## src/rtl/gray_code_cnt.sv

```systemverilog
// gray_code_cnt: enable-gated binary up-counter with a registered Gray-code
// copy of the same state. Both outputs update on the same rising edge, so
// gray_code always equals count ^ (count >> 1).
//
// Optional build macro GRAY_CODE_CNT_ASSERT_EN compiles in concurrent
// assertions that check the Gray invariant, the single-bit step and the
// hold behaviour. It adds no logic that drives either output.
//
// Interface note: there is no handshake. en is a plain level qualifier
// sampled at each rising edge, and the outputs carry no backpressure.
module gray_code_cnt #(
  parameter int WIDTH = 4
) (
  input  logic             clk,
  input  logic             rst_n,
  input  logic             en,
  output logic [WIDTH-1:0] count,
  output logic [WIDTH-1:0] gray_code
);

  localparam logic [WIDTH-1:0] ONE = {{(WIDTH-1){1'b0}}, 1'b1};

  // Reflected-binary encoding of a binary value.
  function automatic logic [WIDTH-1:0] bin2gray(input logic [WIDTH-1:0] b);
    return b ^ (b >> 1);
  endfunction

  logic [WIDTH-1:0] count_next;
  logic [WIDTH-1:0] gray_next;

  // Next-state values; the Gray copy is derived from the incremented count
  // so both registers load a mutually consistent pair on the same edge.
  always_comb begin
    count_next = count + ONE;
    gray_next  = bin2gray(count_next);
  end

  // State registers: clear asynchronously, advance only when en is high.
  always_ff @(posedge clk or negedge rst_n) begin
    if (!rst_n) begin
      count     <= '0;
      gray_code <= '0;
    end else if (en) begin
      count     <= count_next;
      gray_code <= gray_next;
    end
  end

`ifdef GRAY_CODE_CNT_ASSERT_EN
  // Copies of the previous edge's values. chk_valid is cleared by reset so
  // that the step checks never compare across a reset pulse.
  logic             chk_valid;
  logic             prev_en;
  logic [WIDTH-1:0] prev_gray;
  logic [WIDTH-1:0] prev_count;

  // Capture the values seen at each edge for the next edge's step checks.
  always_ff @(posedge clk or negedge rst_n) begin
    if (!rst_n) begin
      chk_valid  <= 1'b0;
      prev_en    <= 1'b0;
      prev_gray  <= '0;
      prev_count <= '0;
    end else begin
      chk_valid  <= 1'b1;
      prev_en    <= en;
      prev_gray  <= gray_code;
      prev_count <= count;
    end
  end

  a_gray_invariant : assert property (
    @(posedge clk) disable iff (!rst_n)
      gray_code == bin2gray(count)
  ) else $error("gray_code_cnt: gray/count mismatch at time %0t", $time);

  a_single_bit_step : assert property (
    @(posedge clk) disable iff (!rst_n)
      (chk_valid && prev_en) |-> ($countones(gray_code ^ prev_gray) == 1)
  ) else $error("gray_code_cnt: enabled step changed other than one bit at time %0t", $time);

  a_hold_when_idle : assert property (
    @(posedge clk) disable iff (!rst_n)
      (chk_valid && !prev_en) |-> (gray_code == prev_gray && count == prev_count)
  ) else $error("gray_code_cnt: outputs moved on a disabled edge at time %0t", $time);
`endif

endmodule

```

## config.mk

```make
export PLATFORM = ihp-sg13g2
export DESIGN_NAME = gray_code_cnt
export DESIGN_NICKNAME = d
export VERILOG_FILES = /design/src/rtl/gray_code_cnt.sv
export SDC_FILE = /design/constraint.sdc
export NUM_CORES = 1
export LEC_CHECK = 0
export BUFFER_PORTS_ARGS = -buffer_cell sg13g2_buf_4
export CAP_MARGIN = 40
export CORE_AREA = 22 22 85 88
export DETAILED_ROUTE_END_ITERATION = 10
export DIE_AREA = 0 0 107 110
export GPL_TIMING_DRIVEN = 0
export HOLD_SLACK_MARGIN = 0.08
export SLEW_MARGIN = 20
export SYNTH_ARGS = -nofsm -noshare
export SYNTH_HDL_FRONTEND = slang
export SYNTH_SLANG_ARGS = --single-unit
```

## constraint.sdc

```tcl
create_clock -name clk -period 1.9 [get_ports clk]
set_input_delay 0.19 -clock clk [delete_from_list [all_inputs] [get_ports clk]]
set_output_delay 0.19 -clock clk [all_outputs]
set_load 0.02 [all_outputs]
```

## ihp-sg13g2_excerpts/config.mk

```make
# Excerpt of ihp-sg13g2/config.mk
# A value set with ?= is a default, which the design's own settings replace.
export DONT_USE_CELLS += \
sg13g2_lgcp_1 \
sg13g2_sighold \
sg13g2_slgcp_1 \
sg13g2_dfrbp_2
export IO_PLACER_V ?= Metal2
export IO_PLACER_H ?= Metal3
export MIN_ROUTING_LAYER    ?= Metal2
export MAX_ROUTING_LAYER    ?= Metal5
```

## ihp-sg13g2_excerpts/tech.lef

```lef
# Excerpt of ihp-sg13g2/lef/sg13g2_tech.lef
LAYER Metal2
  TYPE ROUTING ;
  DIRECTION VERTICAL ;
  PITCH 0.48 ;
  WIDTH 0.20 ;
END Metal2
LAYER Metal3
  TYPE ROUTING ;
  DIRECTION HORIZONTAL ;
  PITCH 0.42 ;
  WIDTH 0.20 ;
END Metal3
LAYER Metal4
  TYPE ROUTING ;
  DIRECTION VERTICAL ;
  PITCH 0.48 ;
  WIDTH 0.20 ;
END Metal4
LAYER Metal5
  TYPE ROUTING ;
  DIRECTION HORIZONTAL ;
  PITCH 0.42 ;
  WIDTH 0.20 ;
END Metal5
# Excerpt of ihp-sg13g2/lef/sg13g2_stdcell.lef
SITE CoreSite
  CLASS CORE ;
  SIZE 0.48 BY 3.78 ;
END CoreSite
```

## ihp-sg13g2_excerpts/setRC.tcl

```tcl
# Excerpt of ihp-sg13g2/setRC.tcl
# Resistance in kohm and capacitance in pF, per um of wire. Final timing uses extracted values instead.
set_layer_rc -layer Metal2 -resistance 2.53519E-03 -capacitance 1.69121E-04
set_layer_rc -layer Metal3 -resistance 1.54329E-03 -capacitance 1.82832E-04
set_layer_rc -layer Metal4 -resistance 6.31424E-04 -capacitance 1.66454E-04
set_layer_rc -layer Metal5 -resistance 6.84051E-04 -capacitance 8.57431E-05
set_wire_rc -signal -resistance 2.07259E-03 -capacitance 1.73072E-04
set_wire_rc -clock -resistance 2.48603E-03 -capacitance 1.44812E-04
```

## ihp-sg13g2_excerpts/cells.lib

```liberty
/* Parts of the Liberty data used for synthesis and timing (excerpt, values as in the source).
   Cells: for some kinds of gate, the type with the most instances after synthesis (run 1). Some
   cells of the worst setup path after layout (run 1) are included. Delay tables are given for some
   arcs of that path. The other tables are samples, cut to their first index points. Everything else
   is left out. */
/* ihp-sg13g2/lib/sg13g2_stdcell_typ_1p20V_25C.lib */
library (sg13g2_stdcell_typ_1p20V_25C) {
  delay_model : table_lookup;
  capacitive_load_unit (1,pf);
  leakage_power_unit : "1pW";
  time_unit : "1ns";
  voltage_unit : "1V";
  nom_temperature : 25;
  nom_voltage : 1.2;
  operating_conditions (sg13g2_stdcell_typ_1p20V_25C) {
    process : 1;
    temperature : 25;
    voltage : 1.2;
  }
  power_lut_template (POWER_7x7ds1) {
    variable_1 : input_transition_time;
    variable_2 : total_output_net_capacitance;
  }
  lu_table_template (TIMING_DELAY_7x7ds1) {
    variable_1 : input_net_transition;
    variable_2 : total_output_net_capacitance;
  }
  power_lut_template (passive_POWER_7x1ds1) {
    variable_1 : input_transition_time;
  }
  cell (sg13g2_buf_4) {
    area : 14.5152;
    pin (X) {
      direction : "output";
      function : "A";
      timing () {
        related_pin : "A";
        timing_sense : positive_unate;
        timing_type : combinational;
        cell_rise (TIMING_DELAY_7x7ds1) {
          index_1 ("0.0186, 0.0966, 0.174, 0.3294, 0.6408, 1.263, 2.5074");
          index_2 ("0.001, 0.0936, 0.156, 0.2592, 0.432, 0.72, 1.2");
          values ( \
            "0.0708627, 0.146472, 0.190494, 0.262318, 0.382614, 0.582578, 0.915767", \
            "0.112562, 0.189354, 0.233147, 0.305124, 0.425221, 0.625319, 0.958699", \
            "0.142069, 0.221334, 0.264958, 0.336668, 0.456993, 0.657009, 0.989728", \
            "0.186016, 0.270647, 0.313167, 0.384914, 0.504516, 0.704125, 1.03711", \
            "0.250398, 0.343617, 0.387176, 0.458528, 0.576566, 0.774763, 1.10751", \
            "0.343592, 0.452729, 0.497676, 0.567669, 0.685707, 0.882699, 1.21466", \
            "0.476174, 0.609273, 0.659483, 0.731131, 0.84833, 1.04444, 1.3752" \
          );
        }
      }
    }
    pin (A) {
      direction : "input";
      capacitance : 0.00370215;
    }
  }
  cell (sg13g2_dfrbpq_1) {
    area : 48.9888;
    cell_leakage_power : 510.516;
    pin (Q) {
      direction : "output";
      function : "IQ";
      timing () {
        related_pin : "CLK";
        timing_sense : non_unate;
        timing_type : rising_edge;
        cell_rise (TIMING_DELAY_7x7ds1) {
          index_1 ("0.0186, 0.0966, 0.174, 0.3294, 0.6408, 1.263, 2.5074");
          index_2 ("0.001, 0.0234, 0.039, 0.0648, 0.108, 0.18, 0.3");
          values ( \
            "0.156312, 0.221556, 0.264872, 0.336742, 0.456284, 0.655461, 0.98727", \
            "0.193883, 0.259702, 0.303134, 0.374646, 0.494267, 0.693571, 1.02603", \
            "0.219552, 0.28525, 0.328671, 0.400172, 0.519756, 0.718981, 1.05283", \
            "0.258003, 0.323679, 0.367198, 0.438686, 0.558207, 0.75734, 1.0894", \
            "0.313349, 0.378983, 0.422406, 0.494019, 0.613563, 0.812697, 1.14462", \
            "0.389671, 0.455303, 0.498808, 0.570266, 0.689911, 0.889149, 1.22102", \
            "0.492522, 0.55849, 0.601935, 0.673454, 0.793027, 0.992345, 1.32417" \
          );
        }
      }
    }
    pin (CLK) {
      direction : "input";
      capacitance : 0.00276968;
      internal_power () {
        rise_power (passive_POWER_7x1ds1) {
          index_1 ("0.0186, 0.0966");
          values ( \
            "0.0110468, 0.0106605" \
          );
        }
      }
    }
    pin (D) {
      direction : "input";
      capacitance : 0.00141962;
    }
    pin (RESET_B) {
      direction : "input";
      capacitance : 0.00508666;
    }
    ff (IQ,IQN) {
      clear : "RESET_B'";
      clocked_on : "CLK";
      next_state : "D";
    }
  }
  cell (sg13g2_mux2_2) {
    area : 19.9584;
    cell_leakage_power : 309.292;
    pin (X) {
      direction : "output";
      function : "(!S*A0)+(S*A1)";
    }
    pin (A0) {
      direction : "input";
      capacitance : 0.00277208;
    }
    pin (A1) {
      direction : "input";
      capacitance : 0.00287527;
    }
    pin (S) {
      direction : "input";
      capacitance : 0.00504218;
    }
  }
  cell (sg13g2_xnor2_1) {
    area : 14.5152;
    cell_leakage_power : 194.767;
    pin (Y) {
      direction : "output";
      function : "!(A^B)";
      internal_power () {
        related_pin : "B";
        rise_power (POWER_7x7ds1) {
          index_1 ("0.0186, 0.0966");
          index_2 ("0.001, 0.0234, 0.039");
          values ( \
            "0.00795466, 0.0079216, 0.00774113", \
            "0.00761747, 0.00777512, 0.00773681" \
          );
        }
      }
    }
    pin (A) {
      direction : "input";
      capacitance : 0.00562179;
    }
    pin (B) {
      direction : "input";
      capacitance : 0.00508831;
    }
  }
}
```

# ---- After elaboration in Yosys (flattened, before gate mapping)
# Cells that the tools add are included.
dict set report word_totals {
  register_bits 8
  input_bits 3
  out_inout_bits 8
  wordCells 4
}
dict set report op_classes {
  addsub 1
  n_bitwise 1
}
# cell count
set op_table {}
lappend op_table {{adder 4 x 1 -> 4 bit (second input constant)} 1}
lappend op_table {{bitwise XOR 4 x 3 -> 4 bit} 1}

# ---- Depth between registers and ports, before layout
# Gate-level depths: netlist (run 1).
dict set report logic_depth {
  ltp_word 2
  mapped_depth 3
  depth_no_buf 3
}

# ---- Worst setup path before layout (run 1)
# Ideal clock, no wire load.
dict set report synth_path {
  path_type {register to register}
  from {register count[1]}
  to {register gray_code[2]}
  setup_time_ns 0.123
  arrival_time_ns 0.607
  t_required_ns 1.777
  path_slack_ns 1.170
  path_stages_with_launch 4
  path_buffers 0
  synth_period_minus_slack_ns 0.730
  cell_sequence {dfrbpq_1 -> a21oi_1 -> xnor2_1 -> mux2_2}
}
dict set report synth_between {
  elab_chain_len 2
}
# element line
set synth_lines {}
lappend synth_lines {{start, declared} 17} ;# output logic [WIDTH-1:0] count,
lappend synth_lines {{start signal, assigned} 44} ;# count <= count_next;
lappend synth_lines {{adder 4 x 1 -> 4 bit} 34} ;# count_next = count + ONE;
lappend synth_lines {{bitwise XOR 4 x 3 -> 4 bit} 25} ;# return b ^ (b >> 1);
lappend synth_lines {{end signal, assigned} 45} ;# gray_code <= gray_next;
lappend synth_lines {{end, declared} 18} ;# output logic [WIDTH-1:0] gray_code
# No other way between the ends.
# A chain may end at the register's enable or synchronous reset.

# ---- Worst setup path in the final report (run 1)
dict set report layout_path {
  from {register gray_code[3]}
  to {output port gray_code[3]}
}
# No word-level cell between the ends.

# ---- The excerpt's cells in the synthesized netlist (run 1)
# cell count total_area_um2
set synth_cells_by_type {}
lappend synth_cells_by_type {dfrbpq_1 7 342.9}
lappend synth_cells_by_type {xnor2_1 5 72.6}
lappend synth_cells_by_type {mux2_2 3 59.9}
lappend synth_cells_by_type {{types not in the excerpt (9)} 9 94.3}
lappend synth_cells_by_type {{all cells} 24 569.7}

# ---- Slew, load and delay along the final worst setup path (run 1)
# With extracted wires. A load is pins plus wire; the timer also models wire resistance, so a delay can differ from the table's value at that load.
dict set report layout_launch {
  path_type {register to output}
  launch_clk_at_ns 0.1469
}
# cell arc edges input_wire_delay_ns in_slew_ns output_load_pF arc_delay_ns t_out_ns
set layout_arcs {}
lappend layout_arcs {dfrbpq_1 {CLK -> Q} {rise -> rise} 0.0000 0.0452 0.0234 0.2344 0.3813}
lappend layout_arcs {buf_1 {A -> X} {rise -> rise} 0.0002 0.1009 0.0044 0.0941 0.4755}
lappend layout_arcs {buf_4 {A -> X} {rise -> rise} 0.0000 0.0304 0.0238 0.0956 0.5712}
dict set report layout_path_end {
  arrival_time_ns 0.5715
  t_required_ns 1.7100
  path_slack_ns 1.1385
}

==> results of run 1 <==
-- through the flow --
step                cells  total power, uW  area [um^2]  worst slack [ns]  util, %
finish                 37              673          733              1.14     18.1
global route           37              715          733              1.08     18.1
CTS                    37              681          733              1.13     18.1
detailed placement     33              615          700              1.20     17.3
global placement       33              613          700              1.20     17.3
floorplan              24              490          570              1.17        -
-- power breakdown --
part | switching, uW | internal (uW) | total (uW)
sequential | 55.0 | 305 | 360
combinational | 99.2 | 150 | 249
clock | 31.7 | 32.7 | 64.6
total | 186 | 487 | 673
-- cells in the final DEF (no fill, tap or decap) --
master,instances
buf_2,3
xnor2_1,5
buf_1,1
xor2_1,1
nand4_1,1
nand2_1,1
a21oi_1,1
buf_8,1
buf_4,9
mux2_2,3
inv_1,2
nand3_1,1
nor2_1,1
dfrbpq_1,7
-- synthesized netlist by cell type --
| cell | count |
|---|---|
| dfrbpq_1 | 7 |
| xnor2_1 | 5 |
| mux2_2 | 3 |
| a21oi_1 | 1 |
| buf_1 | 1 |
| buf_8 | 1 |
| inv_1 | 1 |
| nand2_1 | 1 |
| nand3_1 | 1 |
| nand4_1 | 1 |
| nor2_1 | 1 |
| xor2_1 | 1 |
-- cell type report --
| type | count | area, um^2 | area share, % |
|---|---|---|---|
| clock inverter | 1 | 5.44 | 0.743 |
| timing repair buffer | 9 | 131 | 17.8 |
| inverter | 1 | 5.44 | 0.743 |
| multi-input combinational | 14 | 191 | 26.0 |
| sequential | 7 | 343 | 46.8 |
| buffer | 2 | 30.8 | 4.21 |
| clock buffer | 3 | 27.2 | 3.71 |
-- state kept, by name, indices dropped and copies added (netlist names) --
| signal | cells |
|---|---|
| count | 3 |
| gray_code | 4 |
-- layer usage --
metal | routed length, um | part of all wire [%] | global-route usage [%] | up-vias
Metal5 | 0 | 0 | 0 | -
Metal4 | 0 | 0 | 0 | 0
Metal3 | 621 | 70 | 3.09 | 0
Metal2 | 268 | 30 | 1.72 | 78
Metal1 | - | - | - | 108
-- logic make-up (layout without fill, tap and decap cells) --
kind of cell    count (synthesis)  in the layout
xor+xnor                        6              6
buf+inv                         3             16
flops                           7              7
simple gates                    4              4
compound gates                  1              1
mux                             3              3
-- worst max path at each step --
| stage | from | to | slack (ns) | depth (start not counted) |
|---|---|---|---|---|
| CTS | gray_code[3] | gray_code[3] | 1.13 | 2 |
| floorplan | count[1] | gray_code[2] | 1.17 | 3 |
| global placement | count[1] | gray_code[2] | 1.20 | 3 |
| global route | gray_code[3] | gray_code[3] | 1.08 | 2 |
| detailed placement | count[1] | gray_code[2] | 1.20 | 3 |
| finish | gray_code[3] | gray_code[3] | 1.14 | 2 |
==> impl_metrics.env, run 1 <==
export IMPL_synth_top_area_share_pct=60.2
export IMPL_antenna_found_initial=0
export IMPL_ctsHoldBuffers=0
export IMPL_tap_cells=0
export IMPL_vias=186
export IMPL_finalNetCount=41
export IMPL_drcViolationCount=0
export IMPL_crit_path_end_kind="output port"
export IMPL_slew_headroom_pct=94.5
export IMPL_clock_fmax_mhz=1310
export IMPL_synth_comb_area_leader="XOR/XNOR gates"
export IMPL_synth_seq_cells=7
export IMPL_status="complete, no violations"
export IMPL_r2r_slack_ns=1.18
export IMPL_synth_avg_cell_area_um2=23.7
export IMPL_synthXorXnorAreaFrac_pct=15.3
export IMPL_grt_first_pass_wirelength_mm=1.32
export IMPL_period_share_pct=40.1
export IMPL_peakVddDrop_mv=2.56
export IMPL_antenna_cells=0
export IMPL_vias_per_cell=5.03
export IMPL_synth_cells=24
export IMPL_drt_wl_total_um=889
export IMPL_die_h_um=110
export IMPL_slew_violations=0
export IMPL_crit_buf_inv=2
export IMPL_clock_root_buffer="buf_2"
export IMPL_clk_latency_ns=0.15
export IMPL_portBuffers=9
export IMPL_grt_pass1_vias=208
export IMPL_yosys_warnings=1
export IMPL_grt_max_degree=8
export IMPL_synthMuxAreaShare_pct=10.5
export IMPL_timing_rr_start="count[1]"
export IMPL_ctsResizeCount=0
export IMPL_cp_required_ns=1.71
export IMPL_worstMarginPinSlew_ns=0.139
export IMPL_io_pins=11
export IMPL_min_path_cells=2
export IMPL_start_util_pct=14.1
export IMPL_power_leakage_uw=0.209
export IMPL_hold_viol=0
export IMPL_cts_setup_buffers=0
export IMPL_synth_compound_area_share_pct=1.59
export IMPL_syn2layout_area_growth_pct=28.7
export IMPL_synth_area_um2=570
export IMPL_wl_per_cell_um=24.0
export IMPL_cts_reportedPaths_clkPinSlew_ns=0.05
export IMPL_synth_area_top_cells="dfrbpq_1, xnor2_1, mux2_2, buf_8, xor2_1"
export IMPL_r2r_cells=3
export IMPL_synth_simple_area_share_pct=6.05
export IMPL_hold_path_class="in2reg"
export IMPL_gr_total_overflow=0
export IMPL_r2r_end="gray_code[2]"
export IMPL_cpPeakStageDelay_ns=0.23
export IMPL_rsz0062_at_grt="false"
export IMPL_yosysTopAreaCell="dfrbpq_1"
export IMPL_rows=17
export IMPL_ys_seq_area_share_pct=60.2
export IMPL_fin_worst_skew_ns=0.00313
export IMPL_start_kind="flop"
export IMPL_critical_path_class="reg2out"
export IMPL_cpMaxStageDelayCell="dfrbpq_1"
export IMPL_cp_max_fo=4
export IMPL_syn_nets=27
export IMPL_critical_path_cell_chain="buf_1 -> buf_4"
export IMPL_core_area_um2=4040
export IMPL_htree_num_levels=1
export IMPL_die_area_um2=11800
export IMPL_drt_iter0_drc=2
export IMPL_cts_tree="built"
export IMPL_ant_nets=0
export IMPL_synth_cell_types=12
export IMPL_fillers=304
export IMPL_min_period_ns=0.762
export IMPL_timing_hold_ws_ns=0.183
export IMPL_cap_violations=0
export IMPL_grt_total_usage_pct=1.25
export IMPL_cts_made_buffers=3
export IMPL_ctsLongestPathBuffers=2
export IMPL_final_layout_size_suffix_gt1_share_pct=43.2
export IMPL_crit_family="flip-flops"
export IMPL_hp_start="en"
export IMPL_arrival_ns=0.57
export IMPL_fin_tns_setup_ns=0
export IMPL_drv_fanout=0
export IMPL_cts_sinks=7
export IMPL_setup_viol_count_final=0
export IMPL_die_x_um=107
export IMPL_place_congestion=0.495
export IMPL_firstDrtPassIters=2
export IMPL_power_per_cell_area_nw_per_um2=918
export IMPL_hold_end="count[0]"
Note: power is estimated with default switching activity, not from simulation.
==> run 2, diff against run 1 <==
Clock period 1.9 ns to 0.8 ns, I/O delays scaled along.
==> run 2 against run 1 <==
Net effect:
- hold slack lost 0.043 ns
- sequential share of layout area is 1.0 points lower
- wire length is 1.1% higher
- via count grew 0.54%
- core utilization increased by 0.40 points
- largest power group unchanged
- sequential cell count stayed put
- non-clock buffer count rose by 1
- highest routed layer unchanged
- critical endpoint is now gray_code[3]
- total power up 140%
- final area grew 2.2%
==> impl_metrics.env, run 2 (synthesized netlist as in run 1, its figures left out) <==
export IMPL_ant_nets=0
export IMPL_clock_fmax_mhz=1360
export IMPL_hold_path_class="in2async"
export IMPL_critical_path_class="in2reg"
export IMPL_fin_worst_skew_ns=0.00310
export IMPL_cts_made_buffers=3
export IMPL_drv_fanout=0
export IMPL_fin_tns_setup_ns=0
export IMPL_largest_register="gray_code"
export IMPL_grt_pass1_vias=207
export IMPL_period_share_pct=92.1
export IMPL_setup_viol_count_final=0
export IMPL_final_cell_mix="buf_4, dfrbpq_1, xnor2_1"
export IMPL_min_period_ns=0.737
export IMPL_drcViolationCount=0
export IMPL_vias=187
export IMPL_post_route_cell_area_um2=749
export IMPL_power_leakage_uw=0.208
export IMPL_start_kind="primary input"
export IMPL_peakVddDrop_mv=6.10
export IMPL_crit_buf_inv=2
export IMPL_hold_viol=0
export IMPL_timing_hold_ws_ns=0.140
export IMPL_cpPeakStageDelay_ns=0.36
export IMPL_critical_path_cell_chain="dlygate4sd3_1 -> buf_8 -> nand4_1 -> xnor2_1"
export IMPL_slew_headroom_pct=94.4
export IMPL_r2r_cells=3
export IMPL_die_area_um2=11800
export IMPL_core_area_um2=4040
export IMPL_die_x_um=107
export IMPL_crit_path_end_kind="flop"
export IMPL_gr_total_overflow=0
export IMPL_slew_violations=0
export IMPL_largest_reg_flops=4
export IMPL_cts_tree="built"
export IMPL_r2r_end="gray_code[2]"
export IMPL_portBuffers=9
export IMPL_start_util_pct=14.1
export IMPL_finalNetCount=42
export IMPL_placed_area_um2=700
export IMPL_final_common_cell="buf_4"
export IMPL_clock_root_buffer="buf_2"
export IMPL_vias_per_cell=4.92
export IMPL_io_pins=11
export IMPL_drt_wl_total_um=899
export IMPL_status="complete, no violations"
export IMPL_cts_setup_buffers=0
export IMPL_clk_latency_ns=0.15
export IMPL_grt_total_usage_pct=1.28
export IMPL_fillers=302
export IMPL_wl_per_cell_um=23.7
export IMPL_final_layout_size_suffix_gt1_share_pct=42.1
export IMPL_firstDrtPassIters=2
export IMPL_crit_family="buffers and inverters"
export IMPL_drt_iter0_drc=5
export IMPL_rows=17
export IMPL_grt_first_pass_wirelength_mm=1.35
export IMPL_antenna_cells=0
export IMPL_cpMaxStageDelayCell="dlygate4sd3_1"
export IMPL_power_per_cell_area_nw_per_um2=2140
export IMPL_top_regs="gray_code: 4 flops, count: 3 flops"
export IMPL_cts_reportedPaths_clkPinSlew_ns=0.05
export IMPL_r2r_slack_ns=0.08
export IMPL_cp_max_fo=7
export IMPL_die_h_um=110
export IMPL_tap_cells=0
export IMPL_syn2layout_area_growth_pct=31.5
export IMPL_grt_max_degree=8
export IMPL_rsz0062_at_grt="false"
export IMPL_cap_violations=0
export IMPL_total_power_uw=1600
export IMPL_worstMarginPinSlew_ns=0.141
export IMPL_arrival_ns=0.77
export IMPL_antenna_found_initial=0
export IMPL_timing_rr_start="count[1]"
export IMPL_cts_sinks=7
export IMPL_htree_num_levels=1
export IMPL_cp_required_ns=0.83
export IMPL_ctsLongestPathBuffers=2
export IMPL_place_congestion=0.495
==> run 2: worst register-to-register path, stage delays in order, from the launching register on <==
cell and delay [ns]:
dfrbpq_1 0.26, a21oi_1 0.11, xnor2_1 0.11, mux2_2 0.13
==> run 2: per-layer routing <==
metal | part of all wire, % | track usage, % | vias to the layer above | wire [um]
Metal1 | - | - | 110 | -
Metal2 | 31 | 1.84 | 77 | 280
Metal3 | 69 | 3.09 | 0 | 619
Metal4 | 0 | 0 | 0 | 0
Metal5 | 0 | 0 | - | 0
==> run 2: final cells by class <==
cell class,instances,area (um^2),share of cell area [%]
inverters,1,5.44,0.726
repair buffers,10,147,19.6
plain buffers,2,30.8,4.12
multi-input cells,14,191,25.4
clock inverters,1,5.44,0.726
flip-flops and latches,7,343,45.8
clock buffers,3,27.2,3.63
==> run 2: worst max path at each step <==
| stage | start | end | slack [ns] | cells after the start |
|---|---|---|---|---|
| floorplan | count[1] | gray_code[2] | 0.07 | 3 |
| detailed placement | count[1] | gray_code[2] | 0.1 | 3 |
| CTS | en | gray_code[3] | 0.07 | 4 |
| global route | count[1] | gray_code[2] | 0.005 | 3 |
| global placement | count[1] | gray_code[2] | 0.1 | 3 |
| finish | en | gray_code[3] | 0.06 | 4 |
==> run 2: metrics by stage <==
step                setup slack, ns  cells  util (%)
global route                0.00480     38      18.5
detailed placement           0.0958     33      17.3
CTS                          0.0674     38      18.5
floorplan                    0.0695     24         -
finish                       0.0632     38      18.5
global placement              0.100     33      17.3
==> run 2: timing repair <==
action	CTS	global route
hold endpoints to repair	1	0
gates resized for setup	0	0
hold buffers	1	0
==> run 2: power by group <==
part	switching [uW]	total [uW]	internal, uW
Clock	75.2	153	77.6
Combinational	237	595	358
Sequential	131	855	724
==> run 3, diff against run 2 <==
Settings changed: PLACE_DENSITY from default to 0.3.
==> run 3 against run 2 <==
Net effect:
- critical path type unchanged
- global-route usage up 0.14 points
- combinational power down 0.7%
- sequential power down 0.6%
- critical endpoint unchanged
- largest power group unchanged
==> impl_metrics.env, run 3 (synthesized netlist as in run 1, its figures left out) <==
export IMPL_status="complete, no violations"
export IMPL_r2r_slack_ns=0.08
export IMPL_grt_pass1_vias=244
export IMPL_min_period_ns=0.751
export IMPL_period_share_pct=93.8
export IMPL_antenna_cells=0
export IMPL_cpPeakStageDelay_ns=0.36
export IMPL_die_h_um=110
export IMPL_timing_hold_ws_ns=0.137
export IMPL_vias=190
export IMPL_start_util_pct=14.1
export IMPL_peakVddDrop_mv=7.87
export IMPL_rows=17
export IMPL_cts_made_buffers=3
export IMPL_wl_per_cell_um=26.1
export IMPL_syn2layout_area_growth_pct=31.5
export IMPL_tap_cells=0
export IMPL_final_cell_mix="buf_4, dfrbpq_1, xnor2_1"
export IMPL_place_congestion=0.484
export IMPL_slew_headroom_pct=94.5
export IMPL_die_area_um2=11800
export IMPL_placed_cells=33
export IMPL_ctsResizeCount=0
export IMPL_fin_tns_setup_ns=0
export IMPL_grt_total_usage_pct=1.42
export IMPL_finalNetCount=42
export IMPL_slew_violations=0
export IMPL_clock_fmax_mhz=1330
export IMPL_cp_max_fo=7
export IMPL_start_kind="primary input"
export IMPL_grt_max_degree=8
export IMPL_r2r_end="gray_code[2]"
export IMPL_rsz0062_at_grt="false"
export IMPL_arrival_ns=0.79
export IMPL_cts_tree="built"
export IMPL_vias_per_cell=5.00
export IMPL_clock_root_buffer="buf_2"
export IMPL_hold_viol=0
export IMPL_final_common_cell="buf_4"
export IMPL_power_per_cell_area_nw_per_um2=2130
export IMPL_gr_total_overflow=0
export IMPL_ctsLongestPathBuffers=2
export IMPL_power_leakage_uw=0.209
export IMPL_fin_ws_ns=0.0493
export IMPL_hold_path_class="in2async"
export IMPL_portBuffers=9
export IMPL_crit_family="buffers and inverters"
export IMPL_htree_num_levels=1
export IMPL_grt_first_pass_wirelength_mm=1.59
export IMPL_drcViolationCount=0
export IMPL_timing_rr_start="count[0]"
export IMPL_worstMarginPinSlew_ns=0.139
export IMPL_io_pins=11
export IMPL_critical_path_cell_chain="dlygate4sd3_1 -> buf_8 -> nand4_1 -> xnor2_1"
export IMPL_core_area_um2=4040
export IMPL_top_regs="gray_code: 4 flops, count: 3 flops"
export IMPL_die_x_um=107
export IMPL_crit_buf_inv=2
export IMPL_cap_violations=0
export IMPL_cts_sinks=7
export IMPL_clk_latency_ns=0.15
export IMPL_fin_worst_skew_ns=0.00533
export IMPL_ant_nets=0
export IMPL_pre_cts_slack_ns=0.0875
export IMPL_largest_register="gray_code"
export IMPL_setup_viol_count_final=0
export IMPL_drt_wl_total_um=991
export IMPL_firstDrtPassIters=3
export IMPL_cpMaxStageDelayCell="dlygate4sd3_1"
export IMPL_drv_fanout=0
export IMPL_final_layout_size_suffix_gt1_share_pct=42.1
export IMPL_largest_reg_flops=4
export IMPL_crit_path_end_kind="flop"
export IMPL_cp_required_ns=0.84
export IMPL_r2r_cells=3
export IMPL_cts_reportedPaths_clkPinSlew_ns=0.05
export IMPL_drt_iter0_drc=2
export IMPL_finalNonFillerCells=38
export IMPL_critical_path_class="in2reg"
export IMPL_antenna_found_initial=0
==> run 3: cell counts in the layout (fill, tap and decap cells not counted) <==
No cell type changed its count.
==> run 3: worst max-delay path by stage <==
stage,startpoint,end,slack [ns],cells after the start
2_1_floorplan,count[1],gray_code[2],0.07,3
3_3_place_gp,count[1],gray_code[2],0.08,3
3_5_place_dp,count[1],gray_code[2],0.09,3
4_1_cts,en,gray_code[3],0.05,4
5_1_grt,count[0],gray_code[2],0.002,3
6_report,en,gray_code[3],0.05,4
==> run 3: layout make-up <==
| class | instances | area, um^2 |
|---|---|---|
| Buffer | 2 | 30.8 |
| Clock buffer | 3 | 27.2 |
| Clock inverter | 1 | 5.44 |
| Fill cell | 299 | 3290 |
| Inverter | 1 | 5.44 |
| Multi-Input combinational cell | 14 | 191 |
| Sequential cell | 7 | 343 |
| Timing Repair Buffer | 10 | 147 |
==> run 3: where the power goes <==
part,switching (uW),internal (uW)
logic,233,358
clock network,80.2,77.7
registers,127,723
total,440,1160
==> run 3: routing by layer <==
layer / part of all wire (%) / track usage (%) / up-vias / wire length [um]
Metal1: - / - / 110 / -
Metal2: 43 / 2.94 / 80 / 426
Metal3: 57 / 2.74 / 0 / 565
Metal4: 0 / 0 / 0 / 0
Metal5: 0 / 0 / - / 0
==> run 3: what timing repair did <==
item                      4_1_cts  5_1_grt
setup buffers                   0        0
hold buffers                    1        0
hold endpoints to repair        1        0
==> run 3: through the flow <==
step                      cell area [um^2]  utilization [%]  total power [uW]
after CTS                              749             18.5              1640
after detailed placement               700             17.3              1470
after global routing                   749             18.5              1720
after global placement                 700             17.3              1470
final                                  749             18.5              1600
after floorplan                        570                -              1160
